**src/rtl/dmx16_64bits_hs.sv**
```systemverilog
// 1-to-16 registered demultiplexer with valid/ready handshake.
// One holding register; destination from sel or a round-robin pointer.
module dmx16_64bits_hs #(
  parameter int WIDTH = 64,
  parameter int NCH   = 16
) (
  input  logic             clk,
  input  logic             reset_n,
  input  logic             in_valid,
  input  logic [WIDTH-1:0] in_data,
  output logic             in_ready,
  input  logic [3:0]       sel,
  input  logic             auto_mode,
  output logic [WIDTH-1:0] out_data,
  output logic [NCH-1:0]   out_valid,
  input  logic [NCH-1:0]   out_ready,
  output logic [3:0]       rr_ptr,
  output logic [15:0]      xfer_cnt
);

  typedef enum logic {EMPTY, FULL} state_t;

  state_t           state;
  logic [3:0]       dest;
  logic [3:0]       nxt_dest;
  logic [NCH-1:0]   nxt_oh;
  logic             accept;
  logic             deliver;

  assign deliver  = (state == FULL) && out_ready[dest];
  assign in_ready = (state == EMPTY) || out_ready[dest];
  assign accept   = in_valid && in_ready;
  assign nxt_dest = auto_mode ? rr_ptr : sel;

  always_comb begin
    nxt_oh = '0;
    nxt_oh[nxt_dest] = 1'b1;
  end

  always_ff @(posedge clk or negedge reset_n) begin
    if (!reset_n) begin
      state     <= EMPTY;
      dest      <= '0;
      out_data  <= '0;
      out_valid <= '0;
      rr_ptr    <= '0;
      xfer_cnt  <= '0;
    end else begin
      if (deliver)
        xfer_cnt <= xfer_cnt + 16'd1;
      if (accept) begin
        out_data  <= in_data;
        dest      <= nxt_dest;
        out_valid <= nxt_oh;
        if (auto_mode)
          rr_ptr <= rr_ptr + 4'd1;
      end
      unique case (state)
        EMPTY: begin
          if (accept)
            state <= FULL;
        end
        FULL: begin
          // reload keeps FULL; drain without reload empties
          if (deliver && !accept) begin
            state     <= EMPTY;
            out_valid <= '0;
          end
        end
        default: state <= EMPTY;
      endcase
    end
  end

endmodule

```
**config.mk**
```make
export PLATFORM = asap7
export DESIGN_NAME = dmx16_64bits_hs
export DESIGN_NICKNAME = d
export VERILOG_FILES = /design/src/rtl/dmx16_64bits_hs.sv
export SDC_FILE = /design/constraint.sdc
export NUM_CORES = 1
export LEC_CHECK = 0
export BUFFER_PORTS_ARGS = -buffer_cell BUFx4_ASAP7_75t_R
export CORE_ASPECT_RATIO = 0.8
export CORE_MARGIN = 1
export CORE_UTILIZATION = 47
export CORNER = BC
export CTS_CLUSTER_SIZE = 14
export DETAILED_ROUTE_END_ITERATION = 8
export GPL_TIMING_DRIVEN = 0
export PLACE_DENSITY = 0.75
export SLEW_MARGIN = 20
export SYNTH_ARGS = -nofsm -noshare
export SYNTH_HDL_FRONTEND = slang
export SYNTH_SLANG_ARGS = --single-unit
```
**constraint.sdc**
```tcl
# times in ps, capacitances in fF
create_clock -name clk -period 210 [get_ports clk]
set_input_delay 10.5 -clock clk [delete_from_list [all_inputs] [get_ports clk]]
set_output_delay 10.5 -clock clk [all_outputs]
set_load 3 [all_outputs]
```
**asap7_excerpts/config.mk**
```make
# Excerpt of asap7/config.mk
# A value set with ?= is a default, which the design's own settings replace.
export DONT_USE_CELLS          = *x1p*_ASAP7* *xp*_ASAP7*
export DONT_USE_CELLS          += SDF* ICG*
export IO_PLACER_H             ?= M4
export IO_PLACER_V             ?= M5
export MIN_ROUTING_LAYER       ?= M2
export MIN_CLK_ROUTING_LAYER   ?= M4
export MAX_ROUTING_LAYER       ?= M7
```
**asap7_excerpts/tech.lef**
```lef
# Excerpt of asap7/lef/asap7_tech_1x_201209.lef
LAYER M2
  TYPE ROUTING ;
  DIRECTION HORIZONTAL ;
  WIDTH 0.018 ;
  PITCH 0.045 0.036 ;
END M2
LAYER M3
  TYPE ROUTING ;
  DIRECTION VERTICAL ;
  PITCH 0.036 ;
  WIDTH 0.018 ;
END M3
LAYER M4
  TYPE ROUTING ;
  DIRECTION HORIZONTAL ;
  PITCH 0.048 ;
  WIDTH 0.024 ;
END M4
LAYER M5
  TYPE ROUTING ;
  DIRECTION VERTICAL ;
  PITCH 0.048 ;
  WIDTH 0.024 ;
END M5
LAYER M6
  TYPE ROUTING ;
  DIRECTION HORIZONTAL ;
  PITCH 0.064 ;
  WIDTH 0.032 ;
END M6
LAYER M7
  TYPE ROUTING ;
  DIRECTION VERTICAL ;
  PITCH 0.064 ;
  WIDTH 0.032 ;
  TYPE ROUTING ;
  DIRECTION VERTICAL ;
END M7
# Excerpt of asap7/lef/asap7sc7p5t_28_R_1x_220121a.lef
SITE asap7sc7p5t
  CLASS CORE ;
  SIZE 0.054 BY 0.270 ;
END asap7sc7p5t
```
**asap7_excerpts/setRC.tcl**
```tcl
# Excerpt of asap7/setRC.tcl
# kohm/um and fF/um, for estimates until the routed wires are extracted.
set_layer_rc -layer M2 -resistance 4.62311E-02 -capacitance 1.84542E-01
set_layer_rc -layer M3 -resistance 3.63251E-02 -capacitance 1.53955E-01
set_layer_rc -layer M4 -resistance 2.03083E-02 -capacitance 1.89434E-01
set_layer_rc -layer M5 -resistance 1.93005E-02 -capacitance 1.71593E-01
set_layer_rc -layer M6 -resistance 1.18619E-02 -capacitance 1.76146E-01
set_layer_rc -layer M7 -resistance 1.25311E-02 -capacitance 1.47030E-01
set_wire_rc -signal -resistance 3.23151E-02 -capacitance 1.73323E-01
set_wire_rc -clock -resistance 5.13971E-02 -capacitance 1.44549E-01
```
**asap7_excerpts/cells.lib**
```liberty
/* Excerpt of the cell library that the flow read, with its values unchanged. Cells: for some kinds
   of gate, the type with the most instances after synthesis of run 1. It also covers part of the
   worst setup path after layout of run 1. Delay tables are given for some arcs of that path, cut to
   the rows and columns near its slews and loads. Where several tables fit an arc's edges, the
   slowest sets its delay; tables that set no delay on this path are left out. The other tables are
   samples, cut to their first index points. All files have the units and conditions of the first.
   Other cells, attributes and tables are omitted. */
/* asap7/lib/NLDM/asap7sc7p5t_AO_RVT_FF_nldm_211120.lib.gz */
library (asap7sc7p5t_AO_RVT_FF_nldm_211120) {
  delay_model : table_lookup;
  capacitive_load_unit (1,ff);
  leakage_power_unit : "1pW";
  time_unit : "1ps";
  voltage_unit : "1V";
  nom_temperature : 0;
  nom_voltage : 0.77;
  operating_conditions (PVT_0P77V_0C) {
    process : 1;
    temperature : 0;
    voltage : 0.77;
  }
  lu_table_template (delay_template_7x7_x1) {
    variable_1 : input_net_transition;
    variable_2 : total_output_net_capacitance;
  }
  cell (AO21x2_ASAP7_75t_R) {
    area : 0.10206;
    leakage_power () {
      value : 117.924;
    }
    pin (Y) {
      direction : output;
      function : "(A1 * A2) + (B)";
    }
    pin (A1) {
      direction : input;
      capacitance : 0.619635;
    }
    pin (A2) {
      direction : input;
      capacitance : 0.635558;
    }
    pin (B) {
      direction : input;
      capacitance : 0.635811;
    }
  }
  cell (AO221x2_ASAP7_75t_R) {
    area : 0.16038;
    pin (Y) {
      direction : output;
      function : "(A1 * A2) + (B1 * B2) + (C)";
      timing () {
        related_pin : "B1";
        timing_sense : positive_unate;
        timing_type : combinational;
        when : "(A1 * !A2 * B2 * !C)";
        cell_rise (delay_template_7x7_x1) {
          index_1 ("10, 20");
          index_2 ("2.88, 5.76");
          values ( \
            "25.3573, 30.0155", \
            "28.1373, 32.981" \
          );
        }
      }
    }
    pin (A1) {
      direction : input;
      capacitance : 0.523944;
    }
    pin (A2) {
      direction : input;
      capacitance : 0.489429;
    }
    pin (B1) {
      direction : input;
      capacitance : 0.570629;
    }
    pin (B2) {
      direction : input;
      capacitance : 0.537131;
    }
    pin (C) {
      direction : input;
      capacitance : 0.533998;
    }
  }
}
/* asap7/lib/NLDM/asap7sc7p5t_INVBUF_RVT_FF_nldm_220122.lib.gz */
library (asap7sc7p5t_INVBUF_RVT_FF_nldm_211120) {
  lu_table_template (delay_template_7x7_x1) {
    variable_1 : input_net_transition;
    variable_2 : total_output_net_capacitance;
  }
  cell (BUFx2_ASAP7_75t_R) {
    area : 0.0729;
    pin (Y) {
      direction : output;
      function : "A";
      timing () {
        related_pin : "A";
        timing_sense : positive_unate;
        timing_type : combinational;
        cell_rise (delay_template_7x7_x1) {
          index_1 ("20, 40");
          index_2 ("1.44, 2.88, 5.76");
          values ( \
            "17.1077, 19.4002, 23.4934", \
            "20.8177, 23.184, 27.2907" \
          );
        }
      }
    }
    pin (A) {
      direction : input;
      capacitance : 0.577042;
    }
  }
  cell (INVx1_ASAP7_75t_R) {
    area : 0.04374;
    leakage_power () {
      value : 32.6162;
    }
    pin (Y) {
      direction : output;
      function : "!A";
    }
    pin (A) {
      direction : input;
      capacitance : 0.683716;
    }
  }
}
/* asap7/lib/NLDM/asap7sc7p5t_OA_RVT_FF_nldm_211120.lib.gz */
library (asap7sc7p5t_OA_RVT_FF_nldm_211120) {
  lu_table_template (delay_template_7x7_x1) {
    variable_1 : input_net_transition;
    variable_2 : total_output_net_capacitance;
  }
  cell (OA211x2_ASAP7_75t_R) {
    area : 0.11664;
    pin (Y) {
      direction : output;
      function : "(A1 * B * C) + (A2 * B * C)";
      timing () {
        related_pin : "B";
        timing_sense : positive_unate;
        timing_type : combinational;
        when : "(A1 * A2 * C)";
        cell_fall (delay_template_7x7_x1) {
          index_1 ("5, 10, 20");
          index_2 ("1.44, 2.88");
          values ( \
            "25.5709, 28.4498", \
            "27.1545, 30.0301", \
            "30.2822, 33.1619" \
          );
        }
      }
    }
    pin (A1) {
      direction : input;
      capacitance : 0.541166;
    }
    pin (A2) {
      direction : input;
      capacitance : 0.570419;
    }
    pin (B) {
      direction : input;
      capacitance : 0.437017;
    }
    pin (C) {
      direction : input;
      capacitance : 0.447261;
    }
  }
}
/* asap7/lib/NLDM/asap7sc7p5t_SIMPLE_RVT_FF_nldm_211120.lib.gz */
library (asap7sc7p5t_SIMPLE_RVT_FF_nldm_250407) {
  lu_table_template (delay_template_7x7) {
    variable_1 : input_net_transition;
    variable_2 : total_output_net_capacitance;
  }
  cell (AND3x1_ASAP7_75t_R) {
    area : 0.08748;
    cell_leakage_power : 64.4823;
    leakage_power () {
      value : 64.4823;
    }
    pin (Y) {
      direction : output;
      function : "(A * B * C)";
      timing () {
        related_pin : "C";
        timing_sense : positive_unate;
        timing_type : combinational;
        cell_rise (delay_template_7x7) {
          index_1 ("10, 20");
          index_2 ("0.72, 1.44");
          values ( \
            "17.804, 20.4043", \
            "19.0026, 21.6116" \
          );
        }
      }
    }
    pin (A) {
      direction : input;
      capacitance : 0.653322;
    }
    pin (B) {
      direction : input;
      capacitance : 0.612447;
    }
    pin (C) {
      direction : input;
      capacitance : 0.645417;
    }
  }
  cell (NAND2x1_ASAP7_75t_R) {
    area : 0.08748;
    pin (Y) {
      direction : output;
      function : "(!A) + (!B)";
      timing () {
        related_pin : "A";
        timing_sense : negative_unate;
        timing_type : combinational;
        cell_fall (delay_template_7x7) {
          index_1 ("10, 20");
          index_2 ("0.72, 1.44, 2.88");
          values ( \
            "6.52672, 8.19198, 11.166", \
            "7.63134, 9.55224, 12.9468" \
          );
        }
      }
    }
    pin (A) {
      direction : input;
      capacitance : 1.07898;
    }
    pin (B) {
      direction : input;
      capacitance : 1.08055;
    }
  }
}
/* asap7/lib/NLDM/asap7sc7p5t_SEQ_RVT_FF_nldm_220123.lib */
library (asap7sc7p5t_SEQ_RVT_FF_nldm_220123) {
  lu_table_template (delay_template_7x7) {
    variable_1 : input_net_transition;
    variable_2 : total_output_net_capacitance;
  }
  power_lut_template (passive_power_template_7x1) {
    variable_1 : input_transition_time;
  }
  cell (DFFASRHQNx1_ASAP7_75t_R) {
    area : 0.37908;
    leakage_power () {
      value : 190.671;
    }
    pin (QN) {
      direction : output;
      function : "IQN";
      timing () {
        related_pin : "CLK";
        timing_sense : non_unate;
        timing_type : rising_edge;
        cell_rise (delay_template_7x7) {
          index_1 ("10, 20, 40");
          index_2 ("2.88, 5.76");
          values ( \
            "47.8334, 57.5094", \
            "50.5411, 60.2201", \
            "54.4694, 64.1477" \
          );
        }
      }
    }
    pin (CLK) {
      direction : input;
      capacitance : 0.503152;
      internal_power () {
        when : "(!D * !RESETN * !SETN * !QN)";
        rise_power (passive_power_template_7x1) {
          index_1 ("5, 10, 20");
          values ( \
            "0.3345, 0.32966, 0.324972" \
          );
        }
      }
    }
    pin (D) {
      direction : input;
      capacitance : 0.623429;
    }
    pin (RESETN) {
      direction : input;
      capacitance : 0.802909;
    }
    pin (SETN) {
      direction : input;
      capacitance : 1.16446;
    }
    ff (IQN,IQNN) {
      clear : "!SETN";
      clocked_on : "CLK";
      next_state : "!D";
      preset : "!RESETN";
    }
  }
}
```
# Word-level counts from Yosys, hierarchy flattened
# Index checks and enable logic that the tools add are counted.
[word_totals]
ff_bits = 105
output_inout_bits = 101
inputBits = 88
[classes]
n_lt_le_gt_ge = 3
n_addsub = 2
bitwise_logic = 1
n_mux = 11
n_reduce_logical = 7
[op_table]
columns = ["op", "n"]
rows = [
  ["2-to-1 mux 16 bit", 3],
  ["adder 16 x 1 -> 16 bit, second input constant", 1],
  ["less-than comparator 4 x 5 -> 1 bit, second input constant", 2],
  ["adder 4 x 1 -> 4 bit, second input constant", 1],
  ["binary-select mux 1 bit (select 4 bit)", 1],
  ["demux 1 bit (select 4 bit)", 1],
  ["greater-or-equal comparator 4 x 1 -> 1 bit, second input constant", 1],
  ["logical AND 1 bit", 4],
  ["2-to-1 mux 1 bit", 4],
  ["2-to-1 mux 4 bit", 1],
  ["case mux 1 bit (2 select lines)", 1],
  ["AND reduction 2 bit", 1],
  ["logical NOT 1 bit", 1],
  ["logical OR 1 bit", 1],
  ["NOT 1 bit", 1],
]

# Logic depth before layout (Yosys ltp)
# Gate-level depths: netlist of run 1.
[logic_depth]
ltp_word = 8
depth_mapped = 10
mapped_depth_nobuf = 6

# Worst setup path before layout of run 1
# No wires, ideal clock.
[synth_timing]
kind = "reg2reg"
startpoint = "register dest[0]"
endpoint = "register out_data[32]"
setup_ps = 14.7
period_less_slack_ps = 234.5
stages_incl_launch_ff = 11
required_ps = 195.3
arrival_time_ps = 219.8
setup_slack_ps = -24.5
path_cell_list = "DFFASRHQNx1 -> BUFx6f -> AND2x2 -> AO21x1 -> OA221x2 -> AO221x1 -> BUFx6f -> NAND2x2 -> BUFx6f -> BUFx6f -> AO21x2"
[synth_via]
elab_chain_cells = 4
[synth_rtl]
columns = ["element", "line_no", "text"]
rows = [
  ["start: declaration", "24", "logic [3:0] dest;"],
  ["start signal: assignment", "53", "dest <= nxt_dest;"],
  ["binary-select mux 1 bit (select 4 bit)", "31", "assign in_ready = (state == EMPTY) || out_ready[dest];"],
  ["2-to-1 mux 1 bit (not written as such)", "31", ""],
  ["logical OR 1 bit", "31", ""],
  ["logical AND 1 bit", "32", "assign accept = in_valid && in_ready;"],
  ["end signal: assignment", "52", "out_data <= in_data;"],
  ["end: declaration", "14", "output logic [WIDTH-1:0] out_data,"],
]
# Every way passes these cells. The select of a mux whose other input is x is not followed.
# A chain may end at the register's enable or synchronous reset.

# Worst setup path after layout of run 1
[layout_timing]
startpoint = "register dest[0]"
endpoint = "register out_data[39]"
# The elaborated chain is that of the path after synthesis.

# The excerpt's cells in the synthesized netlist of run 1
[synth_cell_usage]
columns = ["lib_cell", "n", "total_area_um2"]
rows = [
  ["INVx1", 110, 4.811],
  ["DFFASRHQNx1", 105, 39.803],
  ["AND3x1", 68, 5.949],
  ["AO21x2", 44, 4.491],
  ["BUFx2", 20, 1.458],
  ["NAND2x1", 7, 0.612],
  ["OA211x2", 4, 0.467],
  ["other types (24)", 139, 16.009],
  ["all cells", 497, 73.600],
]

# Slew, load and delay along the final worst setup path of run 1
# With extracted wires. A load is pins plus wire; the timer also models wire resistance, so a delay can differ from the table's value at that load.
[layout_path_start]
kind = "reg2reg"
launch_clock_arrival_ps = 48.8
[layout_arcs]
columns = ["lib_cell", "arc", "edges", "input_wire_delay_ps", "in_slew_ps", "load_fF", "arc_delay_ps"]
rows = [
  ["DFFASRHQNx1", "CLK->QN", "rise->rise", 0.0, 22.1, 4.24, 55.4],
  ["BUFx2", "A->Y", "rise->rise", 0.3, 36.4, 3.81, 23.7],
  ["NAND2x1", "A->Y", "rise->fall", 0.3, 15.5, 0.57, 6.7],
  ["OA211x2", "B->Y", "fall->fall", 0.0, 6.6, 1.27, 25.7],
  ["OAI21x1", "A1->Y", "fall->rise", 0.1, 10.7, 1.89, 12.4],
  ["AO221x2", "B1->Y", "rise->rise", 0.1, 17.1, 5.21, 30.5],
  ["BUFx12f", "A->Y", "rise->rise", 1.5, 23.7, 3.75, 15.7],
  ["BUFx3", "A->Y", "rise->rise", 0.2, 6.3, 3.56, 14.2],
  ["BUFx12f", "A->Y", "rise->rise", 0.3, 10.6, 8.46, 13.9],
  ["BUFx6f", "A->Y", "rise->rise", 1.7, 10.3, 8.58, 15.6],
  ["AND3x1", "C->Y", "rise->rise", 0.8, 12.8, 1.12, 19.5],
  ["AO21x2", "B->Y", "rise->rise", 0.1, 11.8, 0.69, 12.7],
]
[layout_path_end]
arrival_time_ps = 300.3
required_ps = 246.6
setup_slack_ps = -53.7

==> impl_metrics.env, run 1 <==
export IMPL_grt_ovfl_total=0
export IMPL_layout_setup_ws_ps=-53.70
export IMPL_routed_wl_m3_um=968
export IMPL_die_area_um2=210.9
export IMPL_yosysWarnings=1
export IMPL_worstRegToRegCells=11
export IMPL_nets=1052
export IMPL_rr_endpoint="out_data[39]"
export IMPL_period_needed_ps=263.7
export IMPL_drt_initial_drc_count=142
export IMPL_htree_levels=3
export IMPL_failed_checks="negative setup slack"
export IMPL_grt_first_pass_wirelength_mm=3.116
export IMPL_ys_flop_type="DFFASRHQNx1"
export IMPL_wire_per_inst_um=1.888
export IMPL_grt_use_total_pct=11.30
export IMPL_wl_m4_um=240
export IMPL_ys_async_sr_fraction_pct=100.0
export IMPL_ioPinCount=189
export IMPL_crit_required_ps=247
export IMPL_synthesis_area_um2=73.60
export IMPL_portBuffers=186
export IMPL_core_um2=154.2
export IMPL_drtAntennaViolNets=0
export IMPL_fp_dieH_um=13.19
export IMPL_maxCapViolCount=0
export IMPL_drc=0
export IMPL_cp_end_kind="flop"
export IMPL_drive_gt1_share_pct=50.36
export IMPL_power_per_cell_area_nw_per_um2=40710
export IMPL_routabilityCongestion=0.5644
export IMPL_num_vias=6536
export IMPL_clock_sink_count=105
export IMPL_areaGrowthSynthToFinish_pct=57.45
export IMPL_clk_pin_slew_ps=22
export IMPL_start_util_pct=47.72
export IMPL_ys_top_cells_by_count="INVx1 (110), DFFASRHQNx1 (105), AND3x1 (68)"
export IMPL_finalWirelength_mm=1.984
export IMPL_cts_buffers_inserted=9
export IMPL_dieWidth_um=15.99
export IMPL_fin_hold_ws_ps=4.763
export IMPL_synth_comb_area_leader="compound AO/OA/AOI/OAI gates"
export IMPL_hp_class="input port to async pin"
export IMPL_drt_m2_wl_um=657
export IMPL_yosys_area_share_adder_pct=0
export IMPL_synth_most_common_cell="INVx1"
export IMPL_cts_root_buffer="BUFx4"
export IMPL_viasPerCell=6.219
export IMPL_ys_ff_latch=105
export IMPL_crit_path_start_kind="flop"
export IMPL_syn_inst=497
export IMPL_tns_ps=-4475
export IMPL_yosys_area_top_type_share_pct=54.08
export IMPL_path_max_fanout=10
export IMPL_leakagePower_nw=61.88
export IMPL_fmax_mhz=3792
export IMPL_drv_slew=0
export IMPL_cts_tree="done"
export IMPL_clock_skew_ps=4.220
export IMPL_drtPass1Iterations=4
export IMPL_reg2reg_from="dest[0]"
export IMPL_synthXorXnorAreaFrac_pct=4.160
export IMPL_irDropWorstVdd_v=0.01555
export IMPL_worst_slew_pin_slew_ps=96.31
export IMPL_ys_types=31
export IMPL_hpwl_mm=1.332
export IMPL_grt_max_degree=106
export IMPL_rsz0062_at_grt="yes"
export IMPL_synth_top_area_cell="DFFASRHQNx1"
export IMPL_ff2ff_setup_slack_ps=-54
export IMPL_grt_pass1_vias=6444
export IMPL_setup_viol=106
export IMPL_synth_compound_area_share_pct=15.39
export IMPL_yosys_area_share_simple_pct=15.17
export IMPL_clk_insertion_delay_late_ps=51
export IMPL_yosys_top_cells_area="DFFASRHQNx1 (54%), AND3x1 (8.1%), INVx1 (6.5%)"
export IMPL_crit_type="flop to flop"
export IMPL_startpoint="dest[0]"
export IMPL_fin_crit_sh_pct=125.6
export IMPL_clock_path_buffers=2
export IMPL_ys_seq_area_share_pct=54.08
export IMPL_slew_limit_headroom_pct=69.90
export IMPL_cp_arrival_ps=300
export IMPL_row_count=41
export IMPL_hold_viol=0
export IMPL_outcome="finished, violations left"
export IMPL_diodes=0
export IMPL_syn_avg_cell_area_um2=0.1481
power breakdown:
group / total (mW) / internal (mW) / switching, mW
Clock: 0.410 / 0.147 / 0.263
Combinational: 3.05 / 1.67 / 1.38
Sequential: 1.26 / 1.13 / 0.129
metal layers:
metal	share of wire (%)	track usage (%)	up-vias
M7	0	0	-
M6	0	0	0
M5	5.9	4.273	0
M4	12	3.728	140
M3	49	23.33	566
M2	33	24.20	3388
M1	-	-	2442
kinds of logic after synthesis:
| group | after synthesis |
|---|---|
| other cells | 1 |
| compound gates | 107 |
| simple gates | 123 |
| flops | 105 |
| xor+xnor | 19 |
| buf+inv | 142 |
cells in the final DEF, fill, tap and decap left out, drive strengths merged:
master     Yosys  layout
AND4           4       4
NOR2           7       7
AND3          68      68
OAI21          5       5
AOI211         2       2
TIEHI          1     105
OR2            2       2
BUF           32     395
OR3           10      10
OR4           10      10
NAND2          8       8
AOI21          3       3
OR5            3       3
AOI22          2       2
OA211          4       4
AO32          15      15
OA21           3       3
XNOR2         19      19
AO221          1       1
INV          110     115
DFFASRHQN    105     105
AO21          71      71
OA221          1       1
AND2          11      11
through the flow:
stage / total power, mW / utilization [%] / cells / setup WS, ps / instance area [µm²]
2_1_floorplan: 3.045 / - / 601 / -22.84 / 78.31
3_3_place_gp: 3.806 / 64.63 / 869 / -41.10 / 99.68
3_5_place_dp: 3.830 / 64.63 / 869 / -41.20 / 99.68
4_1_cts: 4.535 / 73.55 / 1036 / -61.60 / 113.4
5_1_grt: 4.864 / 75.14 / 1051 / -62.78 / 115.9
6_report: 4.718 / 75.14 / 1051 / -53.70 / 115.9
state kept, by name, indices dropped and copies added, names as in the netlist:
signal / cells
out_data: 64
out_valid: 16
rr_ptr: 4
dest: 4
state: 1
xfer_cnt: 16
worst max-delay path, cell delays in order (launching register included):
cell	delay, ps
DFFASRHQNx1	55
BUFx2	24
NAND2x1	7
OA211x2	26
OAI21x1	12
AO221x2	31
BUFx12f	16
BUFx3	14
BUFx12f	14
BUFx6f	16
AND3x1	20
AO21x2	13
worst max path at each step:
stage	to	slack [ps]
after floorplan	out_data[32]	-23
after global placement	out_data[47]	-41
after detailed placement	out_data[51]	-41
after CTS	in_ready	-62
after global routing	in_ready	-63
final	out_data[39]	-54
layout make-up:
cell class / instances / area, µm²
plain buffers: 28 / 3.412
flip-flops and latches: 105 / 39.80
tie cells: 105 / 4.593
multi-input cells: 249 / 25.70
well taps: 82 / 2.391
fillers: 784 / 38.35
inverters: 110 / 4.826
clock inverters: 5 / 0.4520
clock buffers: 11 / 1.166
repair buffers: 356 / 33.53
repair_timing:
item,in CTS,in global routing
setup buffers,15,10
hold buffers,133,2
endpoints found under the setup margin,103,106
cloned,3,6
resized for setup,25,25
hold endpoints to repair,74,47
pin swaps,19,31
(Power assumes the default switching activity.)
==> inputs of run 2 (changes only) <==
Settings changed: ABC_AREA set to 1, CORE_UTILIZATION 47 to 48.
==> run 2 against run 1 <==
Net effect: the flow still finishes with violations (negative setup slack); largest cell class is now non-clock buffers; register-to-register slack gained 26 ps; flip-flop and latch count unchanged; area after synthesis rose by 11%; highest routed layer unchanged; die area up 7.4%; design area increased by 14%; largest power group unchanged; core utilization increased by 4.8 points; cell count up 14%; worst hold slack got worse by 2.0 ps; clock power is 16% higher; sequential share of layout area is 4.1 points lower; clock skew is 0.15 ps higher.
==> impl_metrics.env, run 2 <==
export IMPL_drtAntennaViolNets=0
export IMPL_portBuffers=187
export IMPL_ioPinCount=189
export IMPL_synth_comb_area_leader="simple AND/OR/NAND/NOR gates"
export IMPL_clock_skew_ps=4.371
export IMPL_diodes=0
export IMPL_clock_path_buffers=2
export IMPL_rr_endpoint="out_data[53]"
export IMPL_design_area_um2=131.6
export IMPL_yosys_top_cells_area="DFFASRHQNx1 (49%), OAI21x1 (15%), NAND2x1 (14%)"
export IMPL_irDropWorstVdd_v=0.01931
export IMPL_cp_arrival_ps=274
export IMPL_syn_inst=577
export IMPL_row_count=42
export IMPL_reg_top3="out_data: 64 flops, out_valid: 16 flops, xfer_cnt: 16 flops"
export IMPL_htree_levels=3
export IMPL_dieWidth_um=16.58
export IMPL_final_common_cell="BUFx2"
export IMPL_drv_slew=0
export IMPL_final_cell_mix="BUFx2 (196), BUFx4 (195), NAND2x1 (124)"
export IMPL_yosys_area_top_type_share_pct=48.77
export IMPL_crit_path_end="out_data[53]"
export IMPL_ys_flop_type="DFFASRHQNx1"
export IMPL_num_vias=7057
export IMPL_startpoint="dest[0]"
export IMPL_worst_slew_pin_slew_ps=116.9
export IMPL_crit_required_ps=247
export IMPL_grt_max_degree=106
export IMPL_power_per_cell_area_nw_per_um2=39600
export IMPL_cts_tree="done"
export IMPL_grt_use_total_pct=11.36
export IMPL_die_area_um2=226.5
export IMPL_synth_most_common_cell="NAND2x1"
export IMPL_ff2ff_setup_slack_ps=-28
export IMPL_setup_viol=103
export IMPL_drt_initial_drc_count=70
export IMPL_cp_end_kind="flop"
export IMPL_clk_insertion_delay_late_ps=51
export IMPL_path_max_fanout=10
export IMPL_synth_top_area_cell="DFFASRHQNx1"
export IMPL_yosys_area_share_adder_pct=0
export IMPL_place_area_um2=108.3
export IMPL_start_util_pct=49.55
export IMPL_crit_type="flop to flop"
export IMPL_final_util_pct=79.89
export IMPL_nets=1201
export IMPL_core_um2=164.7
export IMPL_period_needed_ps=237.6
export IMPL_synth_compound_area_share_pct=18.65
export IMPL_top_register="out_data"
export IMPL_tns_ps=-2434
export IMPL_synthesis_area_um2=81.62
export IMPL_place_ws_ps=-33.60
export IMPL_hpwl_mm=1.349
export IMPL_areaGrowthSynthToFinish_pct=61.24
export IMPL_clock_sink_count=105
export IMPL_slowest_delay_ps=56
export IMPL_grt_first_pass_wirelength_mm=3.347
export IMPL_layout_setup_ws_ps=-27.59
export IMPL_syn_avg_cell_area_um2=0.1415
export IMPL_slew_limit_headroom_pct=63.46
export IMPL_rsz0062_at_grt="yes"
export IMPL_ys_seq_area_share_pct=48.77
export IMPL_yosysWarnings=1
export IMPL_failed_checks="negative setup slack"
export IMPL_wire_per_inst_um=1.754
export IMPL_nFillCells=732
export IMPL_synthXorXnorAreaFrac_pct=2.358
export IMPL_worstRegToRegCells=12
export IMPL_drtPass1Iterations=4
export IMPL_fp_dieH_um=13.66
export IMPL_cp_slowest_cell="DFFASRHQNx1"
export IMPL_hp_class="input port to flop"
export IMPL_stdcell_count=1202
export IMPL_viasPerCell=5.871
export IMPL_fin_hold_ws_ps=2.714
export IMPL_ys_async_sr_fraction_pct=100.0
export IMPL_fmax_mhz=4209
export IMPL_routabilityCongestion=0.5609
export IMPL_hold_viol=0
export IMPL_leakagePower_nw=69.22
export IMPL_cts_buffers_inserted=9
export IMPL_ys_top_cells_by_count="NAND2x1 (126), INVx1 (116), OAI21x1 (108)"
export IMPL_drc=0
export IMPL_path_cells="BUFx3 > NOR2x1 > OAI21x1 > OAI21x1 > NOR2x1 > NOR2x1 > AOI21x1 > BUFx6f > BUFx12f > BUFx12f > NAND2x1 > OAI21x1"
export IMPL_yosys_area_share_simple_pct=20.08
export IMPL_maxCapViolCount=0
export IMPL_dp_cells=952
export IMPL_ys_ff_latch=105
export IMPL_fin_crit_sh_pct=113.1
export IMPL_finalWirelength_mm=2.108
export IMPL_crit_path_start_kind="flop"
export IMPL_clk_pin_slew_ps=22
export IMPL_largest_reg_flops=64
export IMPL_grt_pass1_vias=6895
export IMPL_outcome="finished, violations left"
export IMPL_grt_ovfl_total=0
export IMPL_total_power_mw=5.211
export IMPL_ys_types=23
export IMPL_cts_root_buffer="BUFx4"
export IMPL_drive_gt1_share_pct=44.01
export IMPL_reg2reg_from="dest[0]"
## run 2: worst min-delay path by stage
stage	startpoint	endpoint	slack, ps	depth (start not counted)
5_1_grt	in_data[56]	out_data[56]	0.03	5
6_report	in_data[39]	out_data[39]	3	5
3_3_place_gp	in_data[52]	out_data[52]	31	3
2_1_floorplan	reset_n	dest[0]	-6	0
4_1_cts	in_data[21]	out_data[21]	0.1	5
3_5_place_dp	in_data[50]	out_data[50]	31	3
## run 2: what timing repair did
item	4_1_cts	5_1_grt
endpoints found under the setup margin	105	105
cloned	3	12
hold buffers	189	6
endpoints found under the hold margin	77	54
pin swaps	7	8
setup buffers	14	9
resized for setup	15	54
## run 2: area by class of cell
| cell class | instances | area, µm² | area share, % |
|---|---|---|---|
| buffer | 26 | 5.001 | 3.800 |
| clock buffer | 12 | 1.618 | 1.230 |
| clock inverter | 4 | 0.5686 | 0.4321 |
| inverter | 117 | 5.161 | 3.922 |
| multi-input combinational | 328 | 34.07 | 25.89 |
| sequential | 105 | 39.80 | 30.25 |
| tap | 84 | 2.449 | 1.861 |
| tie | 105 | 4.593 | 3.490 |
| timing repair buffer | 421 | 38.33 | 29.13 |
## run 2: cells by family (layout without fill, tap and decap cells)
family          count (synthesis)  after routing
xor+xnor                       12             12
compound gates                132            132
other cells                     1            105
simple gates                  184            184
flops                         105            105
buf+inv                       143            580
## run 2: critical path, delay by kind of cell (launching register included)
kind,cells,cell delay [ps]
compound gates,4,43
buf+inv,4,75
flops,1,56
simple gates,4,45
## run 2: report_power, final
part / total (mW) / switching [mW] / leakage (nW) / internal (mW)
Sequential: 1.45 / 0.290 / 11.8 / 1.16
Combinational: 3.29 / 1.64 / 55.8 / 1.65
Clock: 0.474 / 0.260 / 1.64 / 0.213
## run 2: layer usage
layer	vias to the layer above	wire, µm	GRT usage, %
M2	3779	741	24.32
M3	477	1045	23.49
M7	-	0	0
M5	0	81	2.765
M4	99	239	4.938
M1	2702	-	-
M6	0	0	0
==> inputs of run 3 (changes only) <==
Settings changed: PLACE_DENSITY 0.75 to 0.78.
==> run 3 against run 2 <==
Net effect: the flow finishes with violations (negative hold slack, negative setup slack); clock skew up 0.17 ps; core utilization down 2.1 points; clock power down 23%; wire length down 5.6%; cell count down 2.8%; design area down 2.6%; register-to-register slack worse by 3 ps; sequential power about the same; flip-flop and latch count unchanged; power down 3.7%; highest routed layer unchanged.
==> impl_metrics.env, run 3 (synthesis gave the netlist of run 2 again) <==
export IMPL_outcome="finished, violations left"
export IMPL_failed_checks="negative hold slack, negative setup slack"
export IMPL_hold_viol=1
export IMPL_drtPass1Iterations=4
export IMPL_maxCapViolCount=0
export IMPL_crit_buf_inv=5
export IMPL_fp_dieH_um=13.66
export IMPL_period_needed_ps=240.3
export IMPL_fin_crit_sh_pct=114.4
export IMPL_diodes=0
export IMPL_place_ws_ps=-32.84
export IMPL_routed_wl_m3_um=998
export IMPL_leakagePower_nw=66.91
export IMPL_cts_buffers_inserted=9
export IMPL_layout_setup_ws_ps=-30.29
export IMPL_cp_top_family="buffers and inverters"
export IMPL_worstRegToRegCells=12
export IMPL_power_per_cell_area_nw_per_um2=39180
export IMPL_areaGrowthSynthToFinish_pct=56.97
export IMPL_reg_top3="out_data: 64 flops, out_valid: 16 flops, xfer_cnt: 16 flops"
export IMPL_htree_levels=3
export IMPL_crit_path_start_kind="flop"
export IMPL_rsz0062_at_grt="yes"
export IMPL_die_area_um2=226.5
export IMPL_rr_endpoint="out_data[53]"
export IMPL_drt_m2_wl_um=690
export IMPL_cts_tree="done"
export IMPL_clk_insertion_delay_late_ps=50
export IMPL_crit_type="flop to flop"
export IMPL_place_area_um2=108.3
export IMPL_clock_skew_ps=4.538
export IMPL_drive_gt1_share_pct=42.71
export IMPL_path_max_fanout=10
export IMPL_design_area_um2=128.1
export IMPL_grt_ovfl_total=0
export IMPL_slowest_delay_ps=45
export IMPL_ff2ff_setup_slack_ps=-30
export IMPL_grt_pass1_vias=6624
export IMPL_ioPinCount=189
export IMPL_drt_initial_drc_count=138
export IMPL_num_vias=6726
export IMPL_p_int_mw=2.864
export IMPL_final_common_cell="BUFx4"
export IMPL_drv_slew=0
export IMPL_drtAntennaViolNets=0
export IMPL_worst_slew_pin_slew_ps=121.1
export IMPL_hpwl_mm=1.338
export IMPL_grt_first_pass_wirelength_mm=3.155
export IMPL_clockPowerShare_pct=7.2
export IMPL_p_sw_share_pct=42.94
export IMPL_cts_root_buffer="BUFx4"
export IMPL_cp_slowest_cell="DFFASRHQNx1"
export IMPL_path_cells="BUFx3 > BUFx6f > OAI21x1 > OAI21x1 > AOI21x1 > NOR2x1 > NOR2x1 > AOI21x1 > BUFx6f > BUFx12f > BUFx6f > OAI21x1"
export IMPL_final_cell_mix="BUFx4 (195), BUFx2 (171), NAND2x1 (116)"
export IMPL_power_frac_seq_pct=28.6
export IMPL_portBuffers=187
export IMPL_fmax_mhz=4162
export IMPL_dieWidth_um=16.58
export IMPL_fin_hold_ws_ps=-0.8622
export IMPL_setup_viol=105
export IMPL_hp_class="input port to async pin"
export IMPL_cp_arrival_ps=276
export IMPL_finalWirelength_mm=1.991
export IMPL_crit_required_ps=245
export IMPL_nets=1170
export IMPL_wl_m4_um=209
export IMPL_clk_pin_slew_ps=24
export IMPL_tns_ps=-2594
export IMPL_power_switching_mw=2.155
export IMPL_pwr_share_comb_pct=64.1
export IMPL_wire_per_inst_um=1.705
export IMPL_top_register="out_data"
export IMPL_row_count=42
export IMPL_grt_use_total_pct=10.64
export IMPL_clock_sink_count=105
export IMPL_cp_end_kind="flop"
export IMPL_drc=0
export IMPL_core_um2=164.7
export IMPL_largest_reg_flops=64
export IMPL_routabilityCongestion=0.5544
export IMPL_irDropWorstVdd_v=0.01618
export IMPL_grt_max_degree=106
export IMPL_slew_limit_headroom_pct=62.15
export IMPL_start_util_pct=49.55
export IMPL_viasPerCell=5.759
export IMPL_final_util_pct=77.77
export IMPL_reg2reg_from="dest[0]"
export IMPL_clock_path_buffers=2
[run 3: stage by stage]
step	cells	power [mW]
floorplan	681	3.279
global placement	952	4.061
detailed placement	952	4.101
CTS	1141	4.784
global route	1168	5.188
finish	1168	5.019
[run 3: tightest hold or removal path: stages]
cell and delay, ps:
BUFx2 10, BUFx2 11, BUFx2 11, BUFx4 35
[run 3: metal layers]
layer	GRT usage [%]	up-vias	part of all wire, %
M7	0	-	0
M6	0	0	0
M5	3.155	0	4.7
M4	4.257	105	10
M3	22.10	426	50
M2	22.55	3558	35
M1	-	2637	-
[run 3: how the worst max path moves through the flow]
stage | start | to | slack (ps) | cells after the start
after floorplan | dest[0] | out_valid[13] | -15 | 11
after global placement | dest[0] | out_valid[15] | -31 | 12
after detailed placement | dest[0] | out_data[52] | -33 | 11
after CTS | dest[0] | out_valid[5] | -26 | 13
after global routing | dest[0] | in_ready | -37 | 10
final | dest[0] | out_data[53] | -30 | 12
[run 3: repair_timing]
item,CTS,global route
endpoints found under the setup margin,105,105
pin swaps,6,9
endpoints found under the hold margin,75,62
gates resized for setup,26,32
setup buffers,16,7
hold buffers,155,14
cloned,5,7
[run 3: final cells by class]
class | instances | area, µm²
tap | 84 | 2.449
clock buffer | 9 | 0.9185
clock inverter | 4 | 0.3645
buffer | 24 | 4.359
multi-input combinational | 328 | 34.37
sequential | 105 | 39.80
inverter | 117 | 5.161
fill | 710 | 36.61
tie | 105 | 4.593
timing repair buffer | 392 | 36.10
[run 3: power groups by stage]
stage	clock, mW	sequential [mW]	combinational (mW)
floorplan	0	1.43	1.85
global placement	0	1.45	2.61
detailed placement	0	1.46	2.64
CTS	0.369	1.44	2.98
global route	0.387	1.46	3.34
finish	0.363	1.44	3.22
